[src/rtl/router_pkg.sv]
// rtl/router_pkg.sv - shared state encoding, widths and helpers for the router output-port arbiter
package router_pkg;

  localparam int ROUTER_DW = 8;

  typedef enum logic [1:0] {
    ARB_IDLE = 2'd0,
    ARB_XFER = 2'd1
  } arb_state_e;

  function automatic int clog2(input int n);
    int r;
    r = 0;
    for (int i = 0; i < 31; i++) begin
      if ((1 << i) < n) r = i + 1;
    end
    return r;
  endfunction

endpackage

[src/rtl/rr_priority_picker.sv]
// rtl/rr_priority_picker.sv - combinational round-robin picker
// Returns the first asserted request at or after ptr, wrapping past NPORTS-1.
module rr_priority_picker #(
  parameter int NPORTS = 4,
  parameter int IDX_W  = 2
) (
  input  logic [NPORTS-1:0] req,
  input  logic [IDX_W-1:0]  ptr,
  output logic              found,
  output logic [IDX_W-1:0]  idx
);

  int               pos;
  logic [IDX_W-1:0] cand;

  // Walk from the farthest candidate back to ptr so the nearest request wins.
  always_comb begin
    found = 1'b0;
    idx   = '0;
    pos   = 0;
    cand  = '0;
    for (int k = NPORTS - 1; k >= 0; k--) begin
      pos  = (int'(ptr) + k) % NPORTS;
      cand = IDX_W'(pos);
      if (req[cand]) begin
        found = 1'b1;
        idx   = cand;
      end
    end
  end

endmodule

[src/rtl/router_out_port_arbiter.sv]
// rtl/router_out_port_arbiter.sv - packet-granular round-robin arbiter for one router output port
// Holds a grant from first word to eop; a mid-packet watchdog releases a stalled grant.
module router_out_port_arbiter
  import router_pkg::*;
#(
  parameter int NPORTS = 4,
  parameter int DW     = ROUTER_DW,
  parameter int IDX_W  = clog2(NPORTS),
  parameter int TMO    = 15
) (
  input  logic                 clk,
  input  logic                 rst,
  input  logic [NPORTS-1:0]    fifo_empty,
  input  logic [NPORTS*DW-1:0] fifo_rdata,
  input  logic [NPORTS-1:0]    fifo_eop,
  output logic [NPORTS-1:0]    fifo_rinc,
  output logic [DW-1:0]        out_data,
  output logic                 out_valid,
  output logic                 out_eop,
  input  logic                 out_ready,
  output logic [IDX_W-1:0]     grant_idx,
  output logic                 busy,
  output logic                 err_tmo
);

  arb_state_e       state_q, state_d;
  logic [IDX_W-1:0] rr_ptr_q, rr_ptr_d;
  logic [IDX_W-1:0] grant_q, grant_d;
  logic [7:0]       tmo_cnt_q, tmo_cnt_d;
  logic [DW-1:0]    out_data_q, out_data_d;
  logic             out_valid_q, out_valid_d;
  logic             out_eop_q, out_eop_d;

  logic [NPORTS-1:0] fifo_req;
  logic              pick_found;
  logic [IDX_W-1:0]  pick_idx;
  logic              head_empty;
  logic              head_eop;
  logic [DW-1:0]     head_data;
  logic [IDX_W-1:0]  after_grant;
  logic              pop;
  logic              tmo_hit;

  assign fifo_req = ~fifo_empty;

  rr_priority_picker #(
    .NPORTS(NPORTS),
    .IDX_W (IDX_W)
  ) u_picker (
    .req  (fifo_req),
    .ptr  (rr_ptr_q),
    .found(pick_found),
    .idx  (pick_idx)
  );

  assign head_empty  = fifo_empty[grant_q];
  assign head_eop    = fifo_eop[grant_q];
  assign head_data   = fifo_rdata[grant_q*DW +: DW];
  assign after_grant = (grant_q == IDX_W'(NPORTS - 1)) ? '0 : grant_q + 1'b1;

  always_comb begin
    state_d     = state_q;
    rr_ptr_d    = rr_ptr_q;
    grant_d     = grant_q;
    tmo_cnt_d   = tmo_cnt_q;
    out_data_d  = out_data_q;
    out_eop_d   = out_eop_q;
    out_valid_d = out_valid_q;
    tmo_hit     = 1'b0;
    pop         = 1'b0;

    case (state_q)
      ARB_IDLE: begin
        if (pick_found) begin
          grant_d   = pick_idx;
          tmo_cnt_d = '0;
          state_d   = ARB_XFER;
        end
      end
      ARB_XFER: begin
        // The watchdog wins over a late-arriving word: the packet is already truncated.
        tmo_hit = (tmo_cnt_q == 8'(TMO));
        pop     = !tmo_hit && !head_empty && (!out_valid_q || out_ready);
        if (tmo_hit) begin
          state_d  = ARB_IDLE;
          rr_ptr_d = after_grant;
        end else if (pop) begin
          tmo_cnt_d = '0;
          if (head_eop) begin
            state_d  = ARB_IDLE;
            rr_ptr_d = after_grant;
          end
        end else if (head_empty) begin
          tmo_cnt_d = tmo_cnt_q + 8'd1;
        end
      end
      default: state_d = ARB_IDLE;
    endcase

    if (pop) begin
      out_data_d  = head_data;
      out_eop_d   = head_eop;
      out_valid_d = 1'b1;
    end else if (out_ready) begin
      out_valid_d = 1'b0;
    end

    fifo_rinc = pop ? (NPORTS'(1) << grant_q) : '0;
  end

  always_ff @(posedge clk or negedge rst) begin
    if (!rst) begin
      state_q     <= ARB_IDLE;
      rr_ptr_q    <= '0;
      grant_q     <= '0;
      tmo_cnt_q   <= '0;
      out_data_q  <= '0;
      out_valid_q <= 1'b0;
      out_eop_q   <= 1'b0;
    end else begin
      state_q     <= state_d;
      rr_ptr_q    <= rr_ptr_d;
      grant_q     <= grant_d;
      tmo_cnt_q   <= tmo_cnt_d;
      out_data_q  <= out_data_d;
      out_valid_q <= out_valid_d;
      out_eop_q   <= out_eop_d;
    end
  end

  assign out_data  = out_data_q;
  assign out_valid = out_valid_q;
  assign out_eop   = out_eop_q;
  assign grant_idx = grant_q;
  assign busy      = (state_q == ARB_XFER);
  assign err_tmo   = tmo_hit;

endmodule

[config.mk]
export PLATFORM = asap7
export DESIGN_NAME = router_out_port_arbiter
export DESIGN_NICKNAME = d
export VERILOG_FILES = /design/src/rtl/router_pkg.sv /design/src/rtl/rr_priority_picker.sv /design/src/rtl/router_out_port_arbiter.sv
export SDC_FILE = /design/constraint.sdc
export NUM_CORES = 1
export LEC_CHECK = 0
export ABC_CLOCK_PERIOD_IN_PS = 950
export BUFFER_PORTS_ARGS = -buffer_cell BUFx4_ASAP7_75t_R
export CORE_ASPECT_RATIO = 1.4
export CORE_MARGIN = 2
export CORE_UTILIZATION = 45
export CORNER = WC
export CTS_BUF_LIST = BUFx4_ASAP7_75t_R BUFx8_ASAP7_75t_R BUFx16f_ASAP7_75t_R
export CTS_CLUSTER_DIAMETER = 40
export DETAILED_ROUTE_END_ITERATION = 16
export PLACE_DENSITY = 0.79
export SLEW_MARGIN = 10
export SYNTH_ARGS = -nofsm -noshare
export SYNTH_HDL_FRONTEND = slang
export SYNTH_HIERARCHICAL = 1
export SYNTH_MINIMUM_KEEP_SIZE = 0
export SYNTH_SLANG_ARGS = --single-unit
[constraint.sdc]
# times in ps, capacitances in fF
create_clock -name clk -period 950 [get_ports clk]
set_input_delay 0 -clock clk [delete_from_list [all_inputs] [get_ports clk]]
set_output_delay 0 -clock clk [all_outputs]
set_load 0.5 [all_outputs]
# Word level (Yosys, flattened, before mapping)
# Index checks and enable logic that the tools add are counted.
# word_totals
reg_bits,24
# classes
addsub,5
order_cmp,5
n_eq_ne,8
n_shift,2
muxes,39
bitwise,1
reduce_logical,15
# ops
op,count
8-bit 2-to-1 mux,4
32-bit by 6-bit indexed part select with 8-bit output,1
2-bit 2-to-1 mux,12
8-bit case mux with 2 select lines,1
2-bit by 3-bit < comparator with 1-bit output (second input constant),5
1-bit 2-to-1 mux,14
1-bit binary-select mux with 2-bit select,6
3-bit by 1-bit inequality test with 1-bit output (second input constant),3
8-bit by 1-bit adder with 8-bit output (second input constant),1
8-bit by 4-bit == test with 1-bit output (second input constant),1
2-bit nonzero test,4
3-bit AND reduction,2
2-bit by 1-bit adder with 2-bit output (second input constant),2
2-bit adder (second input constant),2
4-bit 2-to-1 mux,1
2-bit inequality test (second input constant),2
4-bit inverter,1
2-bit case mux with 2 select lines,1
4-bit AND reduction,1
1-bit by 2-bit << shifter with 4-bit output (first input constant),1
1-bit zero test,3
2-bit by 1-bit == test with 1-bit output (second input constant),1
2-bit == test (second input constant),1
1-bit logical AND,2
other kinds (3),3

# Logic depth before layout (Yosys ltp)
# Gate-level depths: netlist (run 1).
# logic_depth
ltp_word,9
depth_mapped,8
ltp_nobuf,5

# Cells and area by module
# The synthesis (run 1) kept the hierarchy.
# modules_own_cells
module,n_inst,cells_each,area_each_um2,seq_area_each_um2
router_out_port_arbiter,1,210,25.690,8.719
rr_priority_picker,1,15,1.429,0.000

# Worst setup path before layout (run 1)
# No wires, ideal clock.
# synth_path
path_kind,register to register
startpoint,reg tmo_cnt_q[0]
endpoint,reg out_data_q[0] (netlist: out_data[0])
arrival_ps,457.7
setup_slack_ps,480.3
path_stages_with_launch,8
n_path_buf,2
period_less_slack_ps,469.7
cell_sequence,DFFASRHQNx1 OR4x1 BUFx6f OA31x2 OA211x2 BUFx6f OA211x2 AO21x2
# synth_via
elab_chain_len,5
# synth_lines
item,line,source
from (decl),router_out_port_arbiter.sv:29,"logic [7:0] tmo_cnt_q, tmo_cnt_d;"
from (signal assigned),router_out_port_arbiter.sv:124,tmo_cnt_q <= tmo_cnt_d;
8-bit by 4-bit == test with 1-bit output,router_out_port_arbiter.sv:82,tmo_hit = (tmo_cnt_q == 8'(TMO));
1-bit zero test,router_out_port_arbiter.sv:83,pop = !tmo_hit && !head_empty && (!out_valid_q || out_ready);
1-bit logical AND (2 in series),router_out_port_arbiter.sv:83,
1-bit 2-to-1 mux,router_out_port_arbiter.sv:72,case (state_q)
to (signal assigned),router_out_port_arbiter.sv:125,out_data_q <= out_data_d;
to (decl),router_out_port_arbiter.sv:30,"logic [DW-1:0] out_data_q, out_data_d;"
# Every way passes these cells.
# A chain may end at the register's enable or synchronous reset.

# Final worst setup path (run 1)
# layout_path
startpoint,reg grant_q[0] (netlist: grant_idx[0])
endpoint,reg tmo_cnt_q[2]
# layout_via
elab_chain_len,8
word_cells_on_any_way,10
# layout_lines
item,line,source
from (decl),router_out_port_arbiter.sv:28,"logic [IDX_W-1:0] grant_q, grant_d;"
from (signal assigned),router_out_port_arbiter.sv:123,grant_q <= grant_d;
1-bit binary-select mux with 2-bit select *,router_out_port_arbiter.sv:56,assign head_empty = fifo_empty[grant_q];
1-bit 2-to-1 mux (not written as such) *,router_out_port_arbiter.sv:56,
1-bit zero test,router_out_port_arbiter.sv:83,
1-bit logical AND (2 in series),router_out_port_arbiter.sv:83,
8-bit 2-to-1 mux,router_out_port_arbiter.sv:87,end else if (pop) begin
8-bit 2-to-1 mux,router_out_port_arbiter.sv:84,if (tmo_hit) begin
8-bit case mux with 2 select lines,router_out_port_arbiter.sv:72,
# Every way passes the cells marked *; elsewhere a longest branch is shown, timed or not. The select of a mux whose other input is x is not followed.

==> out/summary.log, run 1 <==
qor: status.status finished, final reports clean
qor: min_path.hp-class input pin to register
qor: route.detail_route.wirelength 607 um
qor: pwr.power.density_cell_area 4310 nW/um^2
qor: global_route.globalRouteTotalUtil 0.0535
qor: global_route.first_global_vias 2,098
qor: setup_path.rr_startpoint grant_idx[0]
qor: sta.unrepaired_setup_endpoints_after_global_routing no
qor: layout.finish.net_count 346
qor: layout.finish.cell_count_without_fillers 368
qor: die.core-area 57.7 um^2
qor: run.drv_cap 0
qor: setup_path.setup.worst_path.start grant_idx[0]
qor: route.wire_per_inst 1.65 um
qor: setup_path.cp_slowest_cell OR4x1_ASAP7_75t_R
qor: sta.max_clk_rate 1.80 GHz
qor: sta.final-max-slew-violation-count 0
qor: cts.cts_setup_buffers 0
qor: die.fp-row-count 33
qor: cts.h-tree-depth 1
qor: route.final_antenna_net_count 0
qor: cts.cts_buffers 3
qor: sta.slew_headroom 0.294
qor: route.route.detailed.vias_per_inst 5.95
qor: cts.clk_transition_reported_paths 37 ps
qor: yosys.synthesis.area 27.1 um^2
qor: yosys.number_of_warnings_reported_in_the_yosys_synthesis_log 33
qor: cts.tritoncts built
qor: place.postPlaceCellArea 34.8 um^2
qor: global_route.pin_count_of_the_biggest_net_entering_global_routing 30
qor: setup_path.critical-path-max-stage-delay 128 ps
qor: yosys.synthFlopType DFFASRHQNx1_ASAP7_75t_R
qor: sta.fin_tns_setup 0 ps
qor: setup_path.worstRegToRegCells 5
qor: setup_path.endpoint_kind register
qor: sta.setup_viol_count_final 0
qor: setup_path.worst_ep_arrival_time 600 ps
qor: yosys.synth_cell_types 32
qor: yosys.async_set_or_reset_register_ratio_after_synthesis 1.00
qor: setup_path.cp_max_fo 22
qor: min_path.timing.hold.worst_path_depth 5
qor: setup_path.worst-path-buf-inv 1
qor: setup_path.setup.reg_to_reg.worst_slack 395 ps
qor: place.gp_congestion 0.509
qor: layout.area_growth 30.7%
qor: min_path.min_delay_startpoint fifo_eop[0]
qor: pwr.peakVddDrop 1.04 mV
qor: layout.drive_gt1_frac 0.447
qor: die.floorplan.initialDensity 0.470
qor: route.initialDrtViolationCount 64
qor: route.drt_drc_violations_left 0
qor: sta.min_period 555 ps
qor: setup_path.critPathLaunchType register
qor: global_route.grt_pass1_wl 986 um
qor: sta.worst_slew_pin_slew 226 ps
qor: cts.clk_latency 76 ps
qor: route.num_vias 2,189
qor: setup_path.critical-path-top-delay-family simple AND/OR/NAND/NOR gates
qor: min_path.min_delay_worst_endpoint out_eop
qor: yosys.ys_seq_elements 23
qor: pwr.power.static_leakage 383 nW
qor: yosys.number_of_cells_produced_by_synthesis 225
qor: layout.insertedDiodeCount 0
qor: die.die_h 13.2 um
qor: setup_path.r2r-end tmo_cnt_q[2]
qor: layout.fin_area 35.4 um^2
qor: route.drtPass1Iterations 3
qor: cts.longest_clk_path_bufs 2
qor: global_route.grt_overflow 0
qor: place.number_of_input_and_output_port_buffers_inserted 60
qor: place.detailedPlacementHpwl 516 um
qor: cts.clock-sinks 23
qor: setup_path.crit_path_cell_trace INVx1 > AOI211x1 > OR4x1 > OR4x2 > OAI21x1
qor: die.floorplan.die_area 139 um^2
qor: die.design.portCount 61
qor: setup_path.timing.setup.critical_path_class register to register
qor: setup_path.required 995 ps
qor: cts.cts-root-buf BUFx4_ASAP7_75t_R
qor: cts.cts.repair.resized 0
qor: yosys.ys_seq_area_frac 0.322
qor: sta.final-hold-violation-count 0
qor: die.horiz_die_dim 10.6 um
qor: setup_path.worstSetupPathDepth 5
qor: yosys.synth_area_per_cell 0.121 um^2
qor: sta.finClkSkew 3.97 ps
qor: place.cell_total_after_placement 360
qor: cts.cts-hold-fix-buffers 4
qor: sta.finalCritPeriodShare 0.584
-- cells by family (layout without fill, tap and decap cells) --
kind of cell / Yosys count / in the layout / share of synthesized area
compound gates: 76 / 76 / 0.302
xor+xnor: 1 / 1 / 0.00591
buf+inv: 46 / 101 / 0.105
flops: 23 / 23 / 0.322
other cells: 1 / 23 / 0.00161
simple gates: 78 / 78 / 0.264
-- how the worst max path moves through the flow --
stage | to | slack [ps]
after floorplan | out_data[0] | 480
after global placement | tmo_cnt_q[2] | 403
after detailed placement | tmo_cnt_q[2] | 398
after CTS | tmo_cnt_q[2] | 394
after global routing | tmo_cnt_q[2] | 373
final | tmo_cnt_q[2] | 395
-- worst register-to-register path: stages, from the launching register on --
cell	delay (ps)
DFFASRHQNx1_ASAP7_75t_R	97
INVx1_ASAP7_75t_R	111
AOI211x1_ASAP7_75t_R	87
OR4x1_ASAP7_75t_R	128
OR4x2_ASAP7_75t_R	88
OAI21x1_ASAP7_75t_R	14
-- layer usage --
metal  global-route usage  vias up  routed length [um]
M7                      0        -                   0
M6                      0        0                   0
M5                 0.0274        0                  43
M4                 0.0168       41                  45
M3                  0.111      111                 301
M2                  0.104     1147                 217
M1                      -      890                   -
-- stage by stage --
step	power [mW]	hold WS, ps	setup slack, ps	utilization
after floorplan	0.125	-28.2	480	-
after global placement	0.141	21.4	403	0.603
after detailed placement	0.143	20.9	398	0.603
after CTS	0.154	8.03	394	0.614
after global routing	0.160	9.82	373	0.614
final	0.153	7.95	395	0.614
-- layout by cell type, fill, tap and decap left out, drive strengths merged --
cell type and n:
BUF 68, AO21 36, INV 33, DFFASRHQN 23, TIEHI 23, AND2 19
NAND2 16, OA211 14, OR2 13, OR3 9, OAI21 8, OR4 8
NOR2 6, AOI21 6, OA21 5, AND3 4, AND4 2, OA22 2
AOI211 1, OA31 1, NOR3 1, AO211 1, AO221 1, XOR2 1
OAI22 1
-- cell type report --
class,count,area [um^2]
clock buffers,3,0.306
clock inverters,1,0.0583
fillers,335,22.3
inverters,32,1.43
multi-input cells,155,15.5
flip-flops and latches,23,8.72
well taps,66,1.92
tie cells,23,1.01
repair buffers,65,6.49
-- registers in the layout (all words and copies together) (netlist names) --
| signal | flops |
|---|---|
| out_eop | 1 |
| out_valid | 1 |
| out_data | 8 |
| grant_idx | 2 |
| tmo_cnt_q | 8 |
| state_q | 1 |
| rr_ptr_q | 2 |
-- power by group --
group / total, mW / switching [mW] / internal [mW] / leakage [nW]
sequential: 0.0418 / 0.00901 / 0.0327 / 51.1
clock: 0.0113 / 0.00662 / 0.00470 / 5.66
combinational: 0.0998 / 0.0432 / 0.0563 / 326
-- cells in the mapped netlist (5+ instances only) --
library cell             instances  area share
NAND2x1_ASAP7_75t_R             16       0.052
BUFx2_ASAP7_75t_R                5       0.013
NOR2x1_ASAP7_75t_R               6       0.019
AND2x2_ASAP7_75t_R              19       0.061
OR3x1_ASAP7_75t_R                9       0.029
AO21x1_ASAP7_75t_R              32        0.10
OAI21x1_ASAP7_75t_R              8       0.034
OR2x2_ASAP7_75t_R               11       0.035
INVx1_ASAP7_75t_R               30       0.048
OA21x2_ASAP7_75t_R               5       0.019
AOI21x1_ASAP7_75t_R              6       0.026
DFFASRHQNx1_ASAP7_75t_R         23        0.32
OA211x2_ASAP7_75t_R             14       0.060
Power figures use the tool's default switching activity.
==> run 2: changes to the inputs <==
ABC_CLOCK_PERIOD_IN_PS = 550   (was 950)
clock period = 550 ps   (was 950 ps; I/O delays follow)
==> run 2 against run 1 <==
Against the previous run:
- global-route usage hardly changed
- core utilization increased by 1.0 points
- design area up 1.6%
- clock power grew 76%
- largest cell class unchanged
==> out/summary.log, run 2 (synthesis results as in run 1) <==
qor: setup_path.worst_ep_arrival_time 495 ps [-105 ps]
qor: route.drt_drc_violations_left 0 [unchanged]
qor: sta.min_period 495 ps
qor: route.detail_route.wirelength 613 um [+0.99%]
qor: cts.cts.repair.resized 0 [unchanged]
qor: global_route.pin_count_of_the_biggest_net_entering_global_routing 24 [-20%]
qor: cts.clk_latency 76 ps [about the same]
qor: cts.clock-sinks 23 [unchanged]
qor: cts.tritoncts built
qor: sta.fin_tns_setup 0 ps [unchanged]
qor: cts.cts_buffers 3 [unchanged]
qor: setup_path.critical-path-max-stage-delay 142 ps [+15 ps]
qor: cts.longest_clk_path_bufs 2 [unchanged]
qor: die.die_h 13.2 um [unchanged]
qor: cts.cts_setup_buffers 0 [unchanged]
qor: setup_path.endpoint_kind output port
qor: pwr.power.static_leakage 392 nW [+2.4%]
qor: layout.finish.net_count 354 [+2.3%]
qor: pwr.switching_power 0.103 mW [+74%]
qor: sta.max_clk_rate 2.02 GHz
qor: pwr.netSwitchingFraction 0.383 [-0.00209]
qor: setup_path.rr_startpoint grant_idx[0]
qor: sta.final-hold-violation-count 0 [unchanged]
qor: die.floorplan.initialDensity 0.470 [unchanged]
qor: run.drv_cap 0 [unchanged]
qor: sta.worst_hold_slack 11.6 ps [+3.67 ps]
qor: die.core-area 57.7 um^2 [unchanged]
qor: pwr.power.share.combinational 0.668 [+0.015]
qor: global_route.globalRouteTotalUtil 0.0534 [-0.000149]
qor: setup_path.cp_slowest_cell DFFASRHQNx1_ASAP7_75t_R
qor: setup_path.r2r-end tmo_cnt_q[7]
qor: pwr.p_int 0.165 mW [+76%]
qor: pwr.power.density_cell_area 7450 nW/um^2 [+73%]
qor: layout.final_common_cell BUFx4_ASAP7_75t_R
qor: layout.drive_gt1_frac 0.461 [+0.0143]
qor: sta.setup_viol_count_final 0 [unchanged]
qor: place.gp_congestion 0.503 [-1.2%]
qor: layout.area_growth 32.8%
qor: sta.slew_headroom 0.525 [+0.231]
qor: sta.finalCritPeriodShare 0.900
qor: layout.multi_input_area 15.5 um^2 [unchanged]
qor: layout.nFillCells 348 [+3.9%]
qor: status.status finished, final reports clean
qor: sta.finClkSkew 3.88 ps [-0.0927 ps]
qor: sta.final-max-slew-violation-count 0 [unchanged]
qor: setup_path.critical-path-top-delay-family flip-flops
qor: setup_path.setup.reg_to_reg.worst_slack 76 ps [-319 ps]
qor: route.num_vias 2,230 [+1.9%]
qor: layout.fin_area 36.0 um^2 [+1.6%]
qor: layout.layout.cells.most_common_list BUFx4_ASAP7_75t_R, AO21x1_ASAP7_75t_R, INVx1_ASAP7_75t_R, DFFASRHQNx1_ASAP7_75t_R, TIEHIx1_ASAP7_75t_R
qor: cts.cts-root-buf BUFx4_ASAP7_75t_R
qor: setup_path.required 550 ps [-445 ps]
qor: die.fp-row-count 33 [unchanged]
qor: min_path.min_delay_startpoint fifo_eop[0]
qor: route.wire_per_inst 1.63 um [-1.2%]
qor: die.floorplan.die_area 139 um^2 [unchanged]
qor: sta.worst_slew_pin_slew 152 ps [-73.9 ps]
qor: min_path.hp-class input pin to register
qor: route.route.detailed.vias_per_inst 5.93 [-0.29%]
qor: global_route.grt_pass1_wl 982 um [-0.41%]
qor: setup_path.crit_path_cell_trace AND2x2 > AOI211x1 > OA211x2 > AND3x1 > BUFx4
qor: setup_path.worst-path-buf-inv 1 [unchanged]
qor: die.horiz_die_dim 10.6 um [unchanged]
qor: setup_path.cp_max_fo 15 [-32%]
qor: cts.clk_transition_reported_paths 37 ps [about the same]
qor: route.initialDrtViolationCount 42 [-34%]
qor: layout.ff_latch_area 8.72 um^2 [unchanged]
qor: cts.h-tree-depth 1 [unchanged]
qor: global_route.first_global_vias 2,046 [-2.5%]
qor: layout.insertedDiodeCount 0 [unchanged]
qor: pwr.peakVddDrop 1.82 mV [+76%]
qor: pwr.portion_of_total_power_attributed_to_the_clock_network 0.074 [about the same]
qor: sta.unrepaired_setup_endpoints_after_global_routing no
qor: pwr.seq_power_share 0.258 [-0.015]
qor: min_path.timing.hold.worst_path_depth 5 [unchanged]
qor: min_path.min_delay_worst_endpoint out_eop
qor: setup_path.timing.setup.critical_path_class register to output port
qor: place.detailedPlacementHpwl 524 um [+1.6%]
qor: setup_path.critPathLaunchType register
qor: route.drtPass1Iterations 3 [unchanged]
qor: global_route.grt_overflow 0 [unchanged]
qor: setup_path.worstRegToRegCells 6 [+1]
qor: place.postPlaceCellArea 35.4 um^2 [+1.7%]
qor: place.number_of_input_and_output_port_buffers_inserted 60 [unchanged]
qor: die.design.portCount 61 [unchanged]
qor: route.final_antenna_net_count 0 [unchanged]
==> run 2: cell types whose count changed in the layout (fill, tap and decap cells not counted) <==
cell,previous run,this run
BUFx2_ASAP7_75t_R,5,13
==> run 2: through the flow <==
step            util  total power [mW]  std cells  worst slack [ps]
2_1_floorplan      -             0.215        247              80.3
3_3_place_gp   0.613             0.249        368              83.2
3_5_place_dp   0.613             0.250        368              78.6
4_1_cts        0.624             0.270        376              52.7
5_1_grt        0.624             0.281        376              38.5
6_report       0.624             0.268        376              55.0
==> run 2: power by group through the flow <==
stage               clock network, mW  logic (mW)  registers (mW)
floorplan                           0       0.149          0.0665
global placement                    0       0.179          0.0699
detailed placement                  0       0.180          0.0701
CTS                            0.0201       0.181          0.0692
global route                   0.0210       0.189          0.0703
finish                         0.0199       0.179          0.0691
==> run 2: layout make-up <==
type | instances | share of cell area
Multi-Input combinational cell | 155 | 0.431
Sequential cell | 23 | 0.242
Timing Repair Buffer | 73 | 0.196
Tap cell | 66 | 0.0534
Inverter | 32 | 0.0397
Tie cell | 23 | 0.0279
Clock buffer | 3 | 0.00850
Clock inverter | 1 | 0.00162
==> run 2: tightest hold or removal path: stages <==
cell                 delay (ps)
BUFx4_ASAP7_75t_R            34
OAI21x1_ASAP7_75t_R          21
AOI21x1_ASAP7_75t_R          18
NAND2x1_ASAP7_75t_R          24
OAI21x1_ASAP7_75t_R          15
==> run 2: layer usage <==
metal / vias to the layer above / routed length [um] / track usage
M1: 906 / - / -
M2: 1143 / 213 / 0.107
M3: 131 / 296 / 0.107
M4: 46 / 57 / 0.0189
M5: 4 / 46 / 0.0280
M6: 0 / 0 / 0
M7: - / 0 / 0
==> run 2: what timing repair did <==
| item | CTS | global route |
|---|---|---|
| hold buffers | 4 | 0 |
| setup endpoints to repair | 0 | 0 |
| hold endpoints to repair | 24 | 0 |
==> run 2: worst max path at each step <==
stage	cells past startpoint	slack, ps	from	end
floorplan	7	80	tmo_cnt_q[0]	out_data[0]
global placement	6	83	grant_idx[0]	tmo_cnt_q[1]
detailed placement	6	79	grant_idx[0]	tmo_cnt_q[1]
CTS	5	53	grant_idx[0]	fifo_rinc[0]
global route	5	38	grant_idx[0]	fifo_rinc[0]
finish	5	55	grant_idx[0]	fifo_rinc[0]
==> run 3: changes to the inputs <==
ABC_CLOCK_PERIOD_IN_PS = 400   (was 550)
CORE_MARGIN = 0.5   (was 2)
PLACE_DENSITY = 0.82   (was 0.79)
clock period = 400 ps   (was 550 ps; I/O delays follow)
==> run 3 against run 2 <==
Against the previous run:
- largest power group unchanged
- register-to-register slack worse by 110 ps
- cell count up 9.6%
- worst hold slack improved by 1.3 ps
- largest cell class unchanged
- the run now ends with negative setup slack unresolved
==> out/summary.log, run 3 (synthesis results as in run 1) <==
qor: status.status finished with violations
qor: status.failed_checks negative setup slack
qor: sta.final_critical_path_setup_slack -42.6 ps [-97.7 ps]
qor: cts.tritoncts built
qor: setup_path.endpoint_kind output port
qor: global_route.grt_overflow 0 [unchanged]
qor: route.wire_per_inst 1.49 um [-8.7%]
qor: global_route.grt_pass1_wl 986 um [+0.41%]
qor: cts.cts_buffers 3 [unchanged]
qor: pwr.switching_power 0.157 mW [+53%]
qor: pwr.netSwitchingFraction 0.372 [-0.0104]
qor: sta.worst_slew_pin_slew 158 ps [+5.90 ps]
qor: setup_path.cp_max_fo 4 [-11]
qor: cts.cts-root-buf BUFx4_ASAP7_75t_R
qor: route.m3_wirelength 348 um [+18%]
qor: pwr.portion_of_total_power_attributed_to_the_clock_network 0.064 [-0.010]
qor: pwr.power.share.combinational 0.722 [+0.054]
qor: route.route.detailed.vias_per_inst 5.94 [+0.10%]
qor: die.design.portCount 61 [unchanged]
qor: route.num_vias 2,446 [+9.7%]
qor: sta.fin_tns_setup -555 ps [-555 ps]
qor: route.m4_wirelength 45 um [-21%]
qor: global_route.globalRouteTotalUtil 0.0991 [+0.0457]
qor: pwr.seq_power_share 0.214 [-0.044]
qor: sta.final-max-slew-violation-count 0 [unchanged]
qor: layout.insertedDiodeCount 0 [unchanged]
qor: place.preCtsSetupSlack -11.1 ps [-89.8 ps]
qor: route.initialDrtViolationCount 36 [-14%]
qor: cts.clock-sinks 23 [unchanged]
qor: route.final_antenna_net_count 0 [unchanged]
qor: setup_path.setup.reg_to_reg.worst_slack -39 ps [-114 ps]
qor: sta.finalCritPeriodShare 1.11
qor: setup_path.worst-path-buf-inv 3 [+2]
qor: sta.unrepaired_setup_endpoints_after_global_routing yes
qor: die.die_h 10.2 um [-23%]
qor: die.horiz_die_dim 7.56 um [-28%]
qor: place.gp_congestion 0.516 [+2.6%]
qor: sta.finClkSkew 3.99 ps [+0.112 ps]
qor: place.number_of_input_and_output_port_buffers_inserted 60 [unchanged]
qor: pwr.power.static_leakage 465 nW [+19%]
qor: setup_path.crit_path_cell_trace BUFx3 > NAND2x1 > OA211x2 > OA211x2 > BUFx6f > AND3x1 > BUFx4f
qor: global_route.first_global_vias 2,374 [+16%]
qor: sta.worst_hold_slack 12.9 ps [+1.30 ps]
qor: setup_path.worst_ep_arrival_time 443 ps [-52 ps]
qor: route.drt_drc_violations_left 0 [unchanged]
qor: die.core-area 57.7 um^2 [unchanged]
qor: run.drv_cap 0 [unchanged]
qor: setup_path.timing.setup.critical_path_class register to output port
qor: global_route.pin_count_of_the_biggest_net_entering_global_routing 24 [unchanged]
qor: route.wl_m2 189 um [-11%]
qor: pwr.peakVddDrop 2.85 mV [+57%]
qor: pwr.p_int 0.264 mW [+60%]
qor: setup_path.cp_slowest_cell DFFASRHQNx1_ASAP7_75t_R
qor: setup_path.critical-path-max-stage-delay 107 ps [-35 ps]
qor: setup_path.required 400 ps [-150 ps]
qor: pwr.power.density_cell_area 10,600 nW/um^2 [+43%]
qor: cts.longest_clk_path_bufs 2 [unchanged]
qor: setup_path.critPathLaunchType register
qor: layout.layout.cells.most_common_list BUFx4_ASAP7_75t_R, BUFx2_ASAP7_75t_R, AO21x1_ASAP7_75t_R, INVx1_ASAP7_75t_R
qor: layout.drive_gt1_frac 0.526 [+0.0647]
qor: setup_path.critical-path-top-delay-family flip-flops
qor: sta.slew_headroom 0.506 [-0.0184]
qor: layout.finish.net_count 390 [+10%]
qor: layout.final_common_cell BUFx4_ASAP7_75t_R
qor: die.floorplan.initialDensity 0.470 [unchanged]
qor: sta.final-hold-violation-count 0 [unchanged]
qor: cts.clk_transition_reported_paths 37 ps [about the same]
qor: cts.h-tree-depth 1 [unchanged]
qor: route.detail_route.wirelength 613 um [unchanged]
qor: sta.setup_viol_count_final 20 [+20]
qor: min_path.hp-class input pin to register
qor: setup_path.critical_path_most_common_cell OA211x2_ASAP7_75t_R
qor: die.fp-row-count 33 [unchanged]
qor: sta.max_clk_rate 2.26 GHz
qor: place.detailedPlacementHpwl 482 um [-8.0%]
qor: route.drtPass1Iterations 3 [unchanged]
qor: sta.min_period 443 ps
qor: cts.clk_latency 75 ps [about the same]
qor: layout.area_growth 46.3%
qor: die.floorplan.die_area 77.0 um^2 [-45%]
[run 3: power by group through the flow]
stage | sequential [mW] | combinational (mW) | clock, mW
5_1_grt | 0.0910 | 0.318 | 0.0284
4_1_cts | 0.0897 | 0.293 | 0.0274
3_5_place_dp | 0.0910 | 0.279 | 0
2_1_floorplan | 0.0917 | 0.208 | 0
3_3_place_gp | 0.0909 | 0.275 | 0
6_report | 0.0899 | 0.304 | 0.0270
[run 3: tightest hold or removal path, stage by stage]
cell                delay [ps]
BUFx4_ASAP7_75t_R           31
INVx1_ASAP7_75t_R           18
OA22x2_ASAP7_75t_R          37
AO21x1_ASAP7_75t_R          30
[run 3: final cells by class]
cell class | count | area (um^2)
Timing Repair Buffer | 109 | 10.5
Fill cell | 318 | 18.1
Inverter | 32 | 1.44
Clock inverter | 1 | 0.0583
Tap cell | 66 | 1.92
Sequential cell | 23 | 8.72
Clock buffer | 3 | 0.306
Multi-Input combinational cell | 155 | 15.7
Tie cell | 23 | 1.01
[run 3: timing repair]
item / in CTS / in global routing
gates resized for setup: 15 / 6
hold buffers: 4 / 0
hold endpoints to repair: 24 / 0
pin swaps: 9 / 10
cloned: 0 / 2
endpoints found under the setup margin: 22 / 25
setup buffers: 9 / 3
[run 3: final timing paths]
kind                               start      endpoint  cells past startpoint
max                         grant_idx[0]  fifo_rinc[2]                      7
min                        fifo_empty[3]  grant_idx[1]                      4
max reg2reg                 tmo_cnt_q[3]   out_data[7]                      6
min reg2reg                      out_eop       out_eop                      1
max in group asynchronous            rst  tmo_cnt_q[5]                      4
min in group asynchronous            rst  tmo_cnt_q[0]                      4
[run 3: through the flow]
step	power, mW	util	std cells	cell area, um^2
3_5_place_dp	0.370	0.648	391	37.4
6_report	0.421	0.687	412	39.7
4_1_cts	0.410	0.676	407	39.0
2_1_floorplan	0.300	-	247	28.2
3_3_place_gp	0.366	0.648	391	37.4
5_1_grt	0.437	0.687	412	39.7
[run 3: metal layers]
metal | part of all wire | global-route usage
M3 | 0.57 | 0.245
M7 | 0 | 0
M2 | 0.31 | 0.188
M4 | 0.073 | 0.0130
M6 | 0 | 0
M5 | 0.049 | 0.0269
